[config.mk]
export PLATFORM = ihp-sg13g2
export DESIGN_NAME = fp_stream_accumulator
export DESIGN_NICKNAME = d
export VERILOG_FILES = /design/src/rtl/fp_stream_accumulator.sv
export SDC_FILE = /design/constraint.sdc
export NUM_CORES = 1
export LEC_CHECK = 0
export ABC_AREA = 1
export BUFFER_PORTS_ARGS = -buffer_cell sg13g2_buf_2
export CAP_MARGIN = 20
export CORE_UTILIZATION = 50
export DETAILED_ROUTE_END_ITERATION = 6
export PLACE_DENSITY = 0.87
export SYNTH_ARGS = -nofsm -noshare
export SYNTH_HDL_FRONTEND = slang
export SYNTH_SLANG_ARGS = --single-unit
[constraint.sdc]
create_clock -name clk -period 3.25 [get_ports clk]
set_input_delay 0.4875 -clock clk [delete_from_list [all_inputs] [get_ports clk]]
set_output_delay 0.4875 -clock clk [all_outputs]
set_load 0.05 [all_outputs]
[src/rtl/fp_stream_accumulator.sv]
// Stream sequencer around an external combinational single-precision add/sub unit.
// Operands arrive over valid/ready; the running sum is presented with its element count.
module fp_stream_accumulator #(
    parameter int unsigned ADD_LAT = 1,
    parameter int unsigned CNT_W   = 16
) (
    input  logic             clk,
    input  logic             rst_n,
    input  logic             start,
    input  logic             in_valid,
    output logic             in_ready,
    input  logic [31:0]      in_data,
    input  logic             in_sub,
    input  logic             in_last,
    output logic [31:0]      add_a,
    output logic [31:0]      add_b,
    output logic             add_s,
    input  logic [31:0]      add_o,
    output logic             out_valid,
    input  logic             out_ready,
    output logic [31:0]      out_data,
    output logic [CNT_W-1:0] out_count,
    output logic             busy
);

    localparam int unsigned WAIT_W = (ADD_LAT > 1) ? $clog2(ADD_LAT) : 1;

    typedef enum logic [1:0] {
        IDLE   = 2'd0,
        ACCEPT = 2'd1,
        ADD    = 2'd2,
        DONE   = 2'd3
    } state_t;

    state_t             state_r;
    logic [31:0]        acc_r;
    logic               acc_zero_r;
    logic [CNT_W-1:0]   count_r;
    logic [31:0]        op_r;
    logic               sub_r;
    logic               last_r;
    logic [WAIT_W-1:0]  wait_r;
    logic               in_ready_r;
    logic               out_valid_r;
    logic [31:0]        out_data_r;
    logic [CNT_W-1:0]   out_count_r;
    logic               busy_r;

    logic [31:0]        acc_next_s;
    logic               acc_zero_next_s;
    logic               add_final_s;

    assign add_final_s = (wait_r == WAIT_W'(ADD_LAT - 1));

    // Accumulator update rule: skip denormal/zero operands, bypass the adder on an empty sum,
    // and flush adder results that land in the denormal range to +0.
    always_comb begin
        acc_next_s      = acc_r;
        acc_zero_next_s = acc_zero_r;
        if (op_r[30:23] == 8'd0) begin
            acc_next_s      = acc_r;
            acc_zero_next_s = acc_zero_r;
        end else if (acc_zero_r) begin
            acc_next_s      = {op_r[31] ^ sub_r, op_r[30:0]};
            acc_zero_next_s = 1'b0;
        end else if (add_o[30:23] == 8'd0) begin
            acc_next_s      = 32'h0000_0000;
            acc_zero_next_s = 1'b1;
        end else begin
            acc_next_s      = add_o;
            acc_zero_next_s = 1'b0;
        end
    end

    // Sequencer FSM with all handshake/status outputs registered alongside the state.
    always_ff @(posedge clk or negedge rst_n) begin
        if (!rst_n) begin
            state_r     <= IDLE;
            acc_r       <= 32'h0000_0000;
            acc_zero_r  <= 1'b1;
            count_r     <= '0;
            op_r        <= 32'h0000_0000;
            sub_r       <= 1'b0;
            last_r      <= 1'b0;
            wait_r      <= '0;
            in_ready_r  <= 1'b0;
            out_valid_r <= 1'b0;
            out_data_r  <= 32'h0000_0000;
            out_count_r <= '0;
            busy_r      <= 1'b0;
        end else begin
            case (state_r)
                IDLE: begin
                    if (start) begin
                        acc_r      <= 32'h0000_0000;
                        acc_zero_r <= 1'b1;
                        count_r    <= '0;
                        in_ready_r <= 1'b1;
                        busy_r     <= 1'b1;
                        state_r    <= ACCEPT;
                    end else begin
                        state_r <= IDLE;
                    end
                end
                ACCEPT: begin
                    if (in_valid) begin
                        op_r       <= in_data;
                        sub_r      <= in_sub;
                        last_r     <= in_last;
                        if (count_r != {CNT_W{1'b1}}) begin
                            count_r <= count_r + CNT_W'(1);
                        end else begin
                            count_r <= count_r;
                        end
                        wait_r     <= '0;
                        in_ready_r <= 1'b0;
                        state_r    <= ADD;
                    end else begin
                        state_r <= ACCEPT;
                    end
                end
                ADD: begin
                    if (add_final_s) begin
                        acc_r      <= acc_next_s;
                        acc_zero_r <= acc_zero_next_s;
                        if (last_r) begin
                            out_valid_r <= 1'b1;
                            out_data_r  <= acc_next_s;
                            out_count_r <= count_r;
                            state_r     <= DONE;
                        end else begin
                            in_ready_r <= 1'b1;
                            state_r    <= ACCEPT;
                        end
                    end else begin
                        wait_r <= wait_r + WAIT_W'(1);
                    end
                end
                DONE: begin
                    if (out_ready) begin
                        out_valid_r <= 1'b0;
                        busy_r      <= 1'b0;
                        state_r     <= IDLE;
                    end else begin
                        state_r <= DONE;
                    end
                end
                default: begin
                    state_r     <= IDLE;
                    in_ready_r  <= 1'b0;
                    out_valid_r <= 1'b0;
                    busy_r      <= 1'b0;
                end
            endcase
        end
    end

    assign in_ready  = in_ready_r;
    assign out_valid = out_valid_r;
    assign out_data  = out_data_r;
    assign out_count = out_count_r;
    assign busy      = busy_r;
    assign add_a     = acc_r;
    assign add_b     = op_r;
    assign add_s     = sub_r;

endmodule
==> flow_summary.ini, run 1 <==
[setup_path]
crit-reg2reg-launch = count_r[0]$_DFFE_PN0P_
startpoint_type = register
crit_required_ns = 3.50
critPathBufInv = 2
critPathCaptureType = register
r2r-end = count_r[8]$_DFFE_PN0P_
crit_path_frequent_cell = nand2_2
max_stage_delay_ns = 0.26
critPathArrivalTime_ns = 2.53
reg2regPathDepth = 12
worstPathMaxFanout = 8
crit_chain = nand2_2 -> nor3_2 -> nand4_1 -> nor3_2 -> nand4_1 -> nor3_2 -> nand4_1 -> nand2_2 -> buf_1 -> buf_1 -> nand2_2 -> nand2_2
rrSetupSlack_ns = 0.97
worst_path_max_delay_cell = nand4_1
cpLargestDelayFamily = simple AND/OR/NAND/NOR gates
crit_type = reg -> reg

[global_routing]
track_usage_pct = 10.1
grt_pass1_wl_um = 39700
antenna_found_initial = 0
grt.overflow.total = 0
grt_pass1_vias = 5596
grt_max_degree = 17

[floorplan]
core.rowCount = 39
floorplan.die_area_mm2 = 0.0349
die_w_um = 187
ios = 187
taps = 0
coreArea_mm2 = 0.0223
initial_core_util_pct = 51.6
dieHeight_um = 187

[finish]
utilization_pct = 67.1
layout-drive-gt1-share_pct = 29.1
syn2layout_area_growth_pct = 29.8
nets = 961
antennaDiodeCount = 0

[routing]
drt-total-wl_um = 26400
avgViaCountPerCell = 6.01
drc_errors = 0
wl_per_cell_um = 29.5
vias = 5384
dr.pass1.iters = 4
drt_iter0_drc = 348
final_antenna_net_count = 0

[logic_synthesis]
synth_area_mm2 = 0.0115
syn_inst = 622
ys_seq_area_share_pct = 57.9
yosysWarnings = 1
synth.area.top_cells = dfrbpq_1 (58%), mux2_1 (14%), o21ai_1 (7.2%)
ys_types = 23
synthesis.nets = 693
syn_area_per_cell_um2 = 18.5
synth_top_area_share_pct = 57.9
synth_top_area_cell = dfrbpq_1
ys_seq_elements = 136

[clock_network]
cts_sinks = 136
clock_latency_ns = 0.37
cts_buffer_depth = 3
cts_resized = 0
post-cts-setup-buffers = 0
cts_root_buf = buf_8
cts_tree = built
cts_inserted_buffers = 49
clk_pin_slew_ns = 0.03
cts_htree_levels = 5
cts_hold_buf = 0

[sta]
fmax_mhz = 439
slew_violations = 0
finalCriticalPeriod_ns = 2.28
maxSlewHeadroom_pct = 85.1
timing.setup.tns_ns = 0
timing.hold.ws_ns = 0.290
setup_viol = 0
min_period_over_period_pct = 70.1
rsz0062_at_grt = false
drv_fanout = 1
finClkSkew_ns = 0.0117
hold_viol_final = 0
worstMarginPinSlew_ns = 0.375

[pwr]
p_per_area_mw_per_mm2 = 560
peakVddDrop_v = 0.00428
p_leak_nw = 586
power_mw = 8.37

[placement]
io_buffers = 186
gp_congestion = 0.512
dp_hpwl_um = 19800

[min_path]
hp-start = count_r[12]$_DFFE_PN0P_
worstHoldPathType = reg -> reg
min_to = count_r[12]$_DFFE_PN0P_
whs_path_depth = 2

[run]
cap_violations = 0

[status]
status = finished, violations left
violations = max-fanout violations
-- cell type report --
type | instances | area, um^2
Clock buffer | 49 | 1500
Clock inverter | 8 | 43.5
Fill cell | 1004 | 7340
Inverter | 52 | 283
Multi-Input combinational cell | 397 | 4270
Sequential cell | 136 | 6660
Timing Repair Buffer | 254 | 2180
-- metal layers --
layer / up-vias / routed length [um] / share of wire [%] / global-route usage (%)
Metal5: - / 6 / 0.023 / 0
Metal4: 4 / 583 / 2.2 / 0.103
Metal3: 109 / 11600 / 44 / 15.7
Metal2: 2524 / 14200 / 54 / 25.5
Metal1: 2747 / - / - / -
-- worst reg2reg max path, stage by stage (launching register included) --
cell,delay [ns]
dfrbpq_1,0.23
nand2_2,0.09
nor3_2,0.15
nand4_1,0.22
nor3_2,0.17
nand4_1,0.26
nor3_2,0.21
nand4_1,0.18
nand2_2,0.09
buf_1,0.16
buf_1,0.26
nand2_2,0.10
nand2_2,0.04
-- Yosys cell counts --
cell	count
a221oi_1	1
nand3b_1	2
a21oi_1	8
nor3_2	3
and2_1	2
nor2b_1	3
nor2_1	38
nand2_1	72
buf_2	1
nand2b_1	1
dfrbpq_1	136
nand2_2	23
nor4_1	3
a21o_1	1
nor3_1	13
buf_4	1
nand4_1	3
buf_8	1
inv_1	52
buf_1	34
mux2_1	86
nand3_1	46
o21ai_1	92
-- kinds of logic after synthesis --
kind of cell           synth area share (%)
flip-flops                             57.9
AO/OA/AOI/OAI                          8.12
buffers and inverters                  5.01
AND/OR/NAND/NOR                        15.4
multiplexers                           13.6
-- sequential cells by signal, indices dropped and copies added (netlist names) --
signal	cells
out_count	16
count_r	16
in_ready	1
acc_zero_r	1
add_a	32
out_valid	1
last_r	1
add_b	32
state_r	2
out_data	32
add_s	1
busy	1
-- layout by cell type, fill, tap and decap left out, drive strengths merged --
master / Yosys / routed
buf: 37 / 303
dfrbpq: 136 / 136
nand2: 95 / 95
o21ai: 92 / 92
mux2: 86 / 86
inv: 52 / 60
nand3: 46 / 46
nor2: 38 / 38
nor3: 16 / 16
a21oi: 8 / 8
nor4: 3 / 3
nand4: 3 / 3
nor2b: 3 / 3
nand3b: 2 / 2
and2: 2 / 2
nand2b: 1 / 1
a221oi: 1 / 1
a21o: 1 / 1
-- per-stage QoR --
stage | std cells | cell area [um^2] | setup slack, ns
after floorplan | 622 | 11500 | 1.61
after global placement | 839 | 13400 | 1.24
after detailed placement | 839 | 13400 | 1.03
after CTS | 896 | 14900 | 1.01
after global routing | 896 | 14900 | 0.690
final | 896 | 14900 | 0.971
-- power by group --
group / switching (mW) / internal [mW] / total, mW
Combinational: 1.89 / 0.945 / 2.83
Clock: 0.622 / 1.46 / 2.09
Sequential: 0.287 / 3.17 / 3.45
Total: 2.80 / 5.57 / 8.37
-- worst max path at each step --
stage | start | to | slack [ns] | depth (start not counted)
6_report | count_r[0]$_DFFE_PN0P_ | count_r[8]$_DFFE_PN0P_ | 0.97 | 12
3_5_place_dp | count_r[0]$_DFFE_PN0P_ | count_r[8]$_DFFE_PN0P_ | 1.03 | 12
2_1_floorplan | count_r[0]$_DFFE_PN0P_ | count_r[4]$_DFFE_PN0P_ | 1.61 | 12
3_3_place_gp | count_r[0]$_DFFE_PN0P_ | count_r[6]$_DFFE_PN0P_ | 1.24 | 12
5_1_grt | count_r[0]$_DFFE_PN0P_ | count_r[7]$_DFFE_PN0P_ | 0.69 | 12
4_1_cts | count_r[0]$_DFFE_PN0P_ | count_r[7]$_DFFE_PN0P_ | 1.01 | 12
No activity file was read; power rests on OpenSTA's default activity.
==> run 2, diff against run 1 <==
--- a/config.mk
+++ b/config.mk
@@ -8,7 +8,7 @@
 export ABC_AREA = 1
 export BUFFER_PORTS_ARGS = -buffer_cell sg13g2_buf_2
 export CAP_MARGIN = 20
-export CORE_UTILIZATION = 50
+export CORE_UTILIZATION = 48
 export DETAILED_ROUTE_END_ITERATION = 6
 export PLACE_DENSITY = 0.87
 export SYNTH_ARGS = -nofsm -noshare
==> constraint.sdc (replaced) <==
create_clock -name clk -period 2.02 [get_ports clk]
set_input_delay 0.303 -clock clk [delete_from_list [all_inputs] [get_ports clk]]
set_output_delay 0.303 -clock clk [all_outputs]
set_load 0.05 [all_outputs]
==> flow_summary.ini, run 2 (synthesis results as in run 1) <==
[finish]
mostFrequentLayoutCells = buf_2 (191), dfrbpq_1 (136), o21ai_1 (92)
syn2layout_area_growth_pct = 31.3
layout-drive-gt1-share_pct = 29.3
final_common_cell = buf_2
antennaDiodeCount = 0
nets = 980
fillers = 1080

[sta]
maxSlewHeadroom_pct = 85.5
min_period_over_period_pct = 94.3
timing.setup.tns_ns = 0
fmax_mhz = 525
worstMarginPinSlew_ns = 0.363
hold_viol_final = 0
slew_violations = 0
setup_viol = 0
finalCriticalPeriod_ns = 1.90
drv_fanout = 1
finClkSkew_ns = 0.00835

[setup_path]
critPathArrivalTime_ns = 2.15
startpoint_type = register
crit_type = reg -> reg
crit_required_ns = 2.27
worstPathMaxFanout = 7
critPathCaptureType = register

[routing]
metal2Wirelength_um = 14400
dr.pass1.iters = 6
wl_metal3_um = 11700
drt_iter0_drc = 385
vias = 5417
final_antenna_net_count = 0
wl_per_cell_um = 29.4
avgViaCountPerCell = 5.92
drt-total-wl_um = 26900
drc_errors = 0
metal4_length_um = 772

[floorplan]
coreArea_mm2 = 0.0234
taps = 0
ios = 187
die_w_um = 190
initial_core_util_pct = 49.3
floorplan.die_area_mm2 = 0.0361
core.rowCount = 40
dieHeight_um = 190

[placement]
gp_congestion = 0.511
dp_hpwl_um = 19900
io_buffers = 186

[clock_network]
cts_inserted_buffers = 49
cts_sinks = 136
cts_buffer_depth = 3
clk_pin_slew_ns = 0.03
clock_latency_ns = 0.37
cts_root_buf = buf_8
cts_tree = built
cts_hold_buf = 0
cts_htree_levels = 5

[pwr]
p_leak_nw = 648
peakVddDrop_v = 0.00848
power_mw = 13.5
p_per_area_mw_per_mm2 = 894

[status]
status = finished, violations left
violations = max-fanout violations

[global_routing]
grt_pass1_wl_um = 41000
antenna_found_initial = 0
track_usage_pct = 9.99
grt.overflow.total = 0
grt_max_degree = 17
grt_pass1_vias = 5603

[min_path]
worstHoldPathType = in -> reg

[run]
cap_violations = 0
## run 2: metal layers
layer / vias up / global-route usage, % / share of wire (%)
Metal5: - / 0 / 0.026
Metal4: 2 / 0 / 2.9
Metal3: 138 / 15.4 / 43
Metal2: 2497 / 25.6 / 54
Metal1: 2780 / - / -
## run 2: layout make-up
type | instances | area (um^2) | share of cell area (%)
sequential | 136 | 6660 | 44.1
multi-input combinational | 397 | 4270 | 28.3
timing repair buffer | 273 | 2350 | 15.6
clock buffer | 49 | 1500 | 9.95
inverter | 52 | 283 | 1.87
clock inverter | 8 | 43.5 | 0.288
## run 2: final timing paths
kind	from	endpoint	slack, ns	cells after the start
setup / recovery	count_r[2]$_DFFE_PN0P_	count_r[15]$_DFFE_PN0P_	0.12	11
hold / removal	in_data[16]	add_b[16]$_DFFE_PN0P_	0.12	2
setup reg to reg	count_r[2]$_DFFE_PN0P_	count_r[15]$_DFFE_PN0P_	0.12	11
hold reg to reg	out_count[10]$_DFFE_PN0P_	out_count[10]$_DFFE_PN0P_	0.29	2
max in group asynchronous	rst_n	add_a[6]$_DFFE_PN0P_	1.21	4
min in group asynchronous	rst_n	add_a[23]$_DFFE_PN0P_	0.20	1
## run 2: power by group
| part | internal, mW | switching (mW) | total, mW |
|---|---|---|---|
| clock network | 2.36 | 1.00 | 3.36 |
| registers | 5.09 | 0.467 | 5.56 |
| logic | 1.54 | 3.05 | 4.59 |
| total | 8.99 | 4.52 | 13.5 |
## run 2: what timing repair did
action	CTS	global route
pin swaps	1	5
gates resized for setup	0	1
setup buffers	1	5
setup endpoints to repair	3	15
gates cloned	0	0
## run 2: worst max-delay path: stages (launching register included)
cell      delay, ns
dfrbpq_1       0.21
inv_1          0.10
nor3_2         0.16
nand4_1        0.23
nor3_2         0.15
nand4_1        0.17
nor3_2         0.17
nand4_1        0.17
nand2_2        0.07
buf_1          0.21
nand2_1        0.09
nand2_1        0.05
## run 2: through the flow
step / std cells / hold WS [ns] / cell area, um^2 / util [%] / setup WS (ns)
after detailed placement: 852 / 0.282 / 13500 / 57.9 / 0.0319
after CTS: 910 / 0.0832 / 15100 / 64.5 / 0.0815
after global routing: 915 / 0.0926 / 15100 / 64.7 / -0.0446
final: 915 / 0.121 / 15100 / 64.7 / 0.116
after global placement: 852 / 0.278 / 13500 / 57.9 / 0.161
after floorplan: 622 / 0.269 / 11500 / - / 0.385
==> run 3, diff against run 2 <==
--- a/config.mk
+++ b/config.mk
@@ -10,7 +10,7 @@
 export CAP_MARGIN = 20
 export CORE_UTILIZATION = 48
 export DETAILED_ROUTE_END_ITERATION = 6
-export PLACE_DENSITY = 0.87
+export PLACE_DENSITY = 0.8
 export SYNTH_ARGS = -nofsm -noshare
 export SYNTH_HDL_FRONTEND = slang
 export SYNTH_SLANG_ARGS = --single-unit
==> flow_summary.ini, run 3 (synthesis results as in run 1) <==
[clock_network]
cts_htree_levels = 5
cts_tree = built
cts_buffer_depth = 3
clk_pin_slew_ns = 0.03
cts_root_buf = buf_8
cts_sinks = 136
cts_hold_buf = 0
clock_latency_ns = 0.37
cts_inserted_buffers = 49

[sta]
drv_fanout = 1
worstMarginPinSlew_ns = 0.307
min_period_over_period_pct = 91.1
slew_violations = 0
rsz0062_at_grt = false
finClkSkew_ns = 0.00865
maxSlewHeadroom_pct = 87.8
finalCriticalPeriod_ns = 1.84
setup_viol = 0
timing.setup.tns_ns = 0
fmax_mhz = 543
hold_viol_final = 0

[routing]
drt_iter0_drc = 242
final_antenna_net_count = 0
drt-total-wl_um = 25500
avgViaCountPerCell = 5.81
vias = 5248
wl_per_cell_um = 28.2
dr.pass1.iters = 5
drc_errors = 0

[setup_path]
worstPathMaxFanout = 8
critPathBufInv = 1
rrSetupSlack_ns = 0.18
worst_path_max_delay_cell = dfrbpq_1
reg2regPathDepth = 11
crit_path_frequent_cell = nand2_2
critPathArrivalTime_ns = 2.09
max_stage_delay_ns = 0.23
crit_chain = nand2_2 -> nor3_2 -> nand4_1 -> nor3_2 -> nand4_1 -> nor3_2 -> nand4_1 -> nand2_2 -> buf_2 -> nand2_2 -> nand2_2
cpLargestDelayFamily = simple AND/OR/NAND/NOR gates
crit-reg2reg-launch = count_r[0]$_DFFE_PN0P_
crit_type = reg -> reg
critPathCaptureType = register
startpoint_type = register
r2r-end = count_r[5]$_DFFE_PN0P_
crit_required_ns = 2.27

[floorplan]
die_w_um = 190
initial_core_util_pct = 49.3
core.rowCount = 40
taps = 0
floorplan.die_area_mm2 = 0.0361
ios = 187
coreArea_mm2 = 0.0234
dieHeight_um = 190

[global_routing]
grt_pass1_vias = 5618
grt.overflow.total = 0
antenna_found_initial = 0
grt_max_degree = 17
grt_pass1_wl_um = 39500
track_usage_pct = 9.58

[pwr]
peakVddDrop_v = 0.0160
p_per_area_mw_per_mm2 = 892
power_mw = 13.4
p_leak_nw = 646

[finish]
final_common_cell = buf_2
layout-drive-gt1-share_pct = 29.9
nets = 969
mostFrequentLayoutCells = buf_2 (194), dfrbpq_1 (136), o21ai_1 (92)
fin_cells = 904
syn2layout_area_growth_pct = 30.5
antennaDiodeCount = 0

[min_path]
whs_path_depth = 2
hp-start = in_data[22]
min_to = add_b[22]$_DFFE_PN0P_
worstHoldPathType = in -> reg

[placement]
place.detailed.instances = 846
dp_hpwl_um = 19300
gp_congestion = 0.511
io_buffers = 186

[status]
status = finished, violations left
violations = max-fanout violations

[run]
cap_violations = 0
==> run 3: cell types whose count changed in the layout (fill, tap and decap cells not counted) <==
cell / delta
buf_2: +3
buf_1: -13
buf_8: -1
==> run 3: final cells by class <==
class                           count  area (um^2)
Fill cell                        1115         8340
Sequential cell                   136         6660
Multi-Input combinational cell    397         4270
Timing Repair Buffer              262         2260
Clock buffer                       49         1500
Inverter                           52          283
Clock inverter                      8         43.5
==> run 3: worst max-delay path by stage <==
| stage | start | end | slack, ns | cells past startpoint |
|---|---|---|---|---|
| after floorplan | count_r[0]$_DFFE_PN0P_ | count_r[4]$_DFFE_PN0P_ | 0.38 | 12 |
| after global placement | count_r[0]$_DFFE_PN0P_ | count_r[11]$_DFFE_PN0P_ | 0.22 | 11 |
| after detailed placement | count_r[0]$_DFFE_PN0P_ | count_r[9]$_DFFE_PN0P_ | 0.13 | 11 |
| after CTS | count_r[0]$_DFFE_PN0P_ | count_r[6]$_DFFE_PN0P_ | 0.11 | 11 |
| after global routing | count_r[0]$_DFFE_PN0P_ | count_r[5]$_DFFE_PN0P_ | 0.01 | 11 |
| final | count_r[0]$_DFFE_PN0P_ | count_r[5]$_DFFE_PN0P_ | 0.18 | 11 |
==> run 3: where the power goes <==
part           internal, mW  total (mW)  switching (mW)
clock network          2.35        3.33           0.978
registers              5.09        5.53           0.440
logic                  1.53        4.54            3.01
total                  8.98        13.4            4.43
==> run 3: what timing repair did <==
action | CTS | global route
setup endpoints to repair | 0 | 10
gates resized for setup | 0 | 3
setup buffers | 0 | 1
==> run 3: stage by stage <==
step / hold WS, ns / setup WS, ns / cell area [um^2] / util, %
6_report: 0.126 / 0.179 / 15000 / 64.3
3_3_place_gp: 0.277 / 0.218 / 13500 / 57.6
2_1_floorplan: 0.269 / 0.385 / 11500 / -
3_5_place_dp: 0.282 / 0.126 / 13500 / 57.6
5_1_grt: 0.0970 / 0.0137 / 15000 / 64.3
4_1_cts: 0.101 / 0.111 / 15000 / 64.2
==> run 3: per-layer routing <==
metal / wire (um) / global-route usage (%)
Metal2: 13600 / 23.6
Metal3: 11400 / 15.5
Metal4: 453 / 0.0494
Metal5: 42 / 0
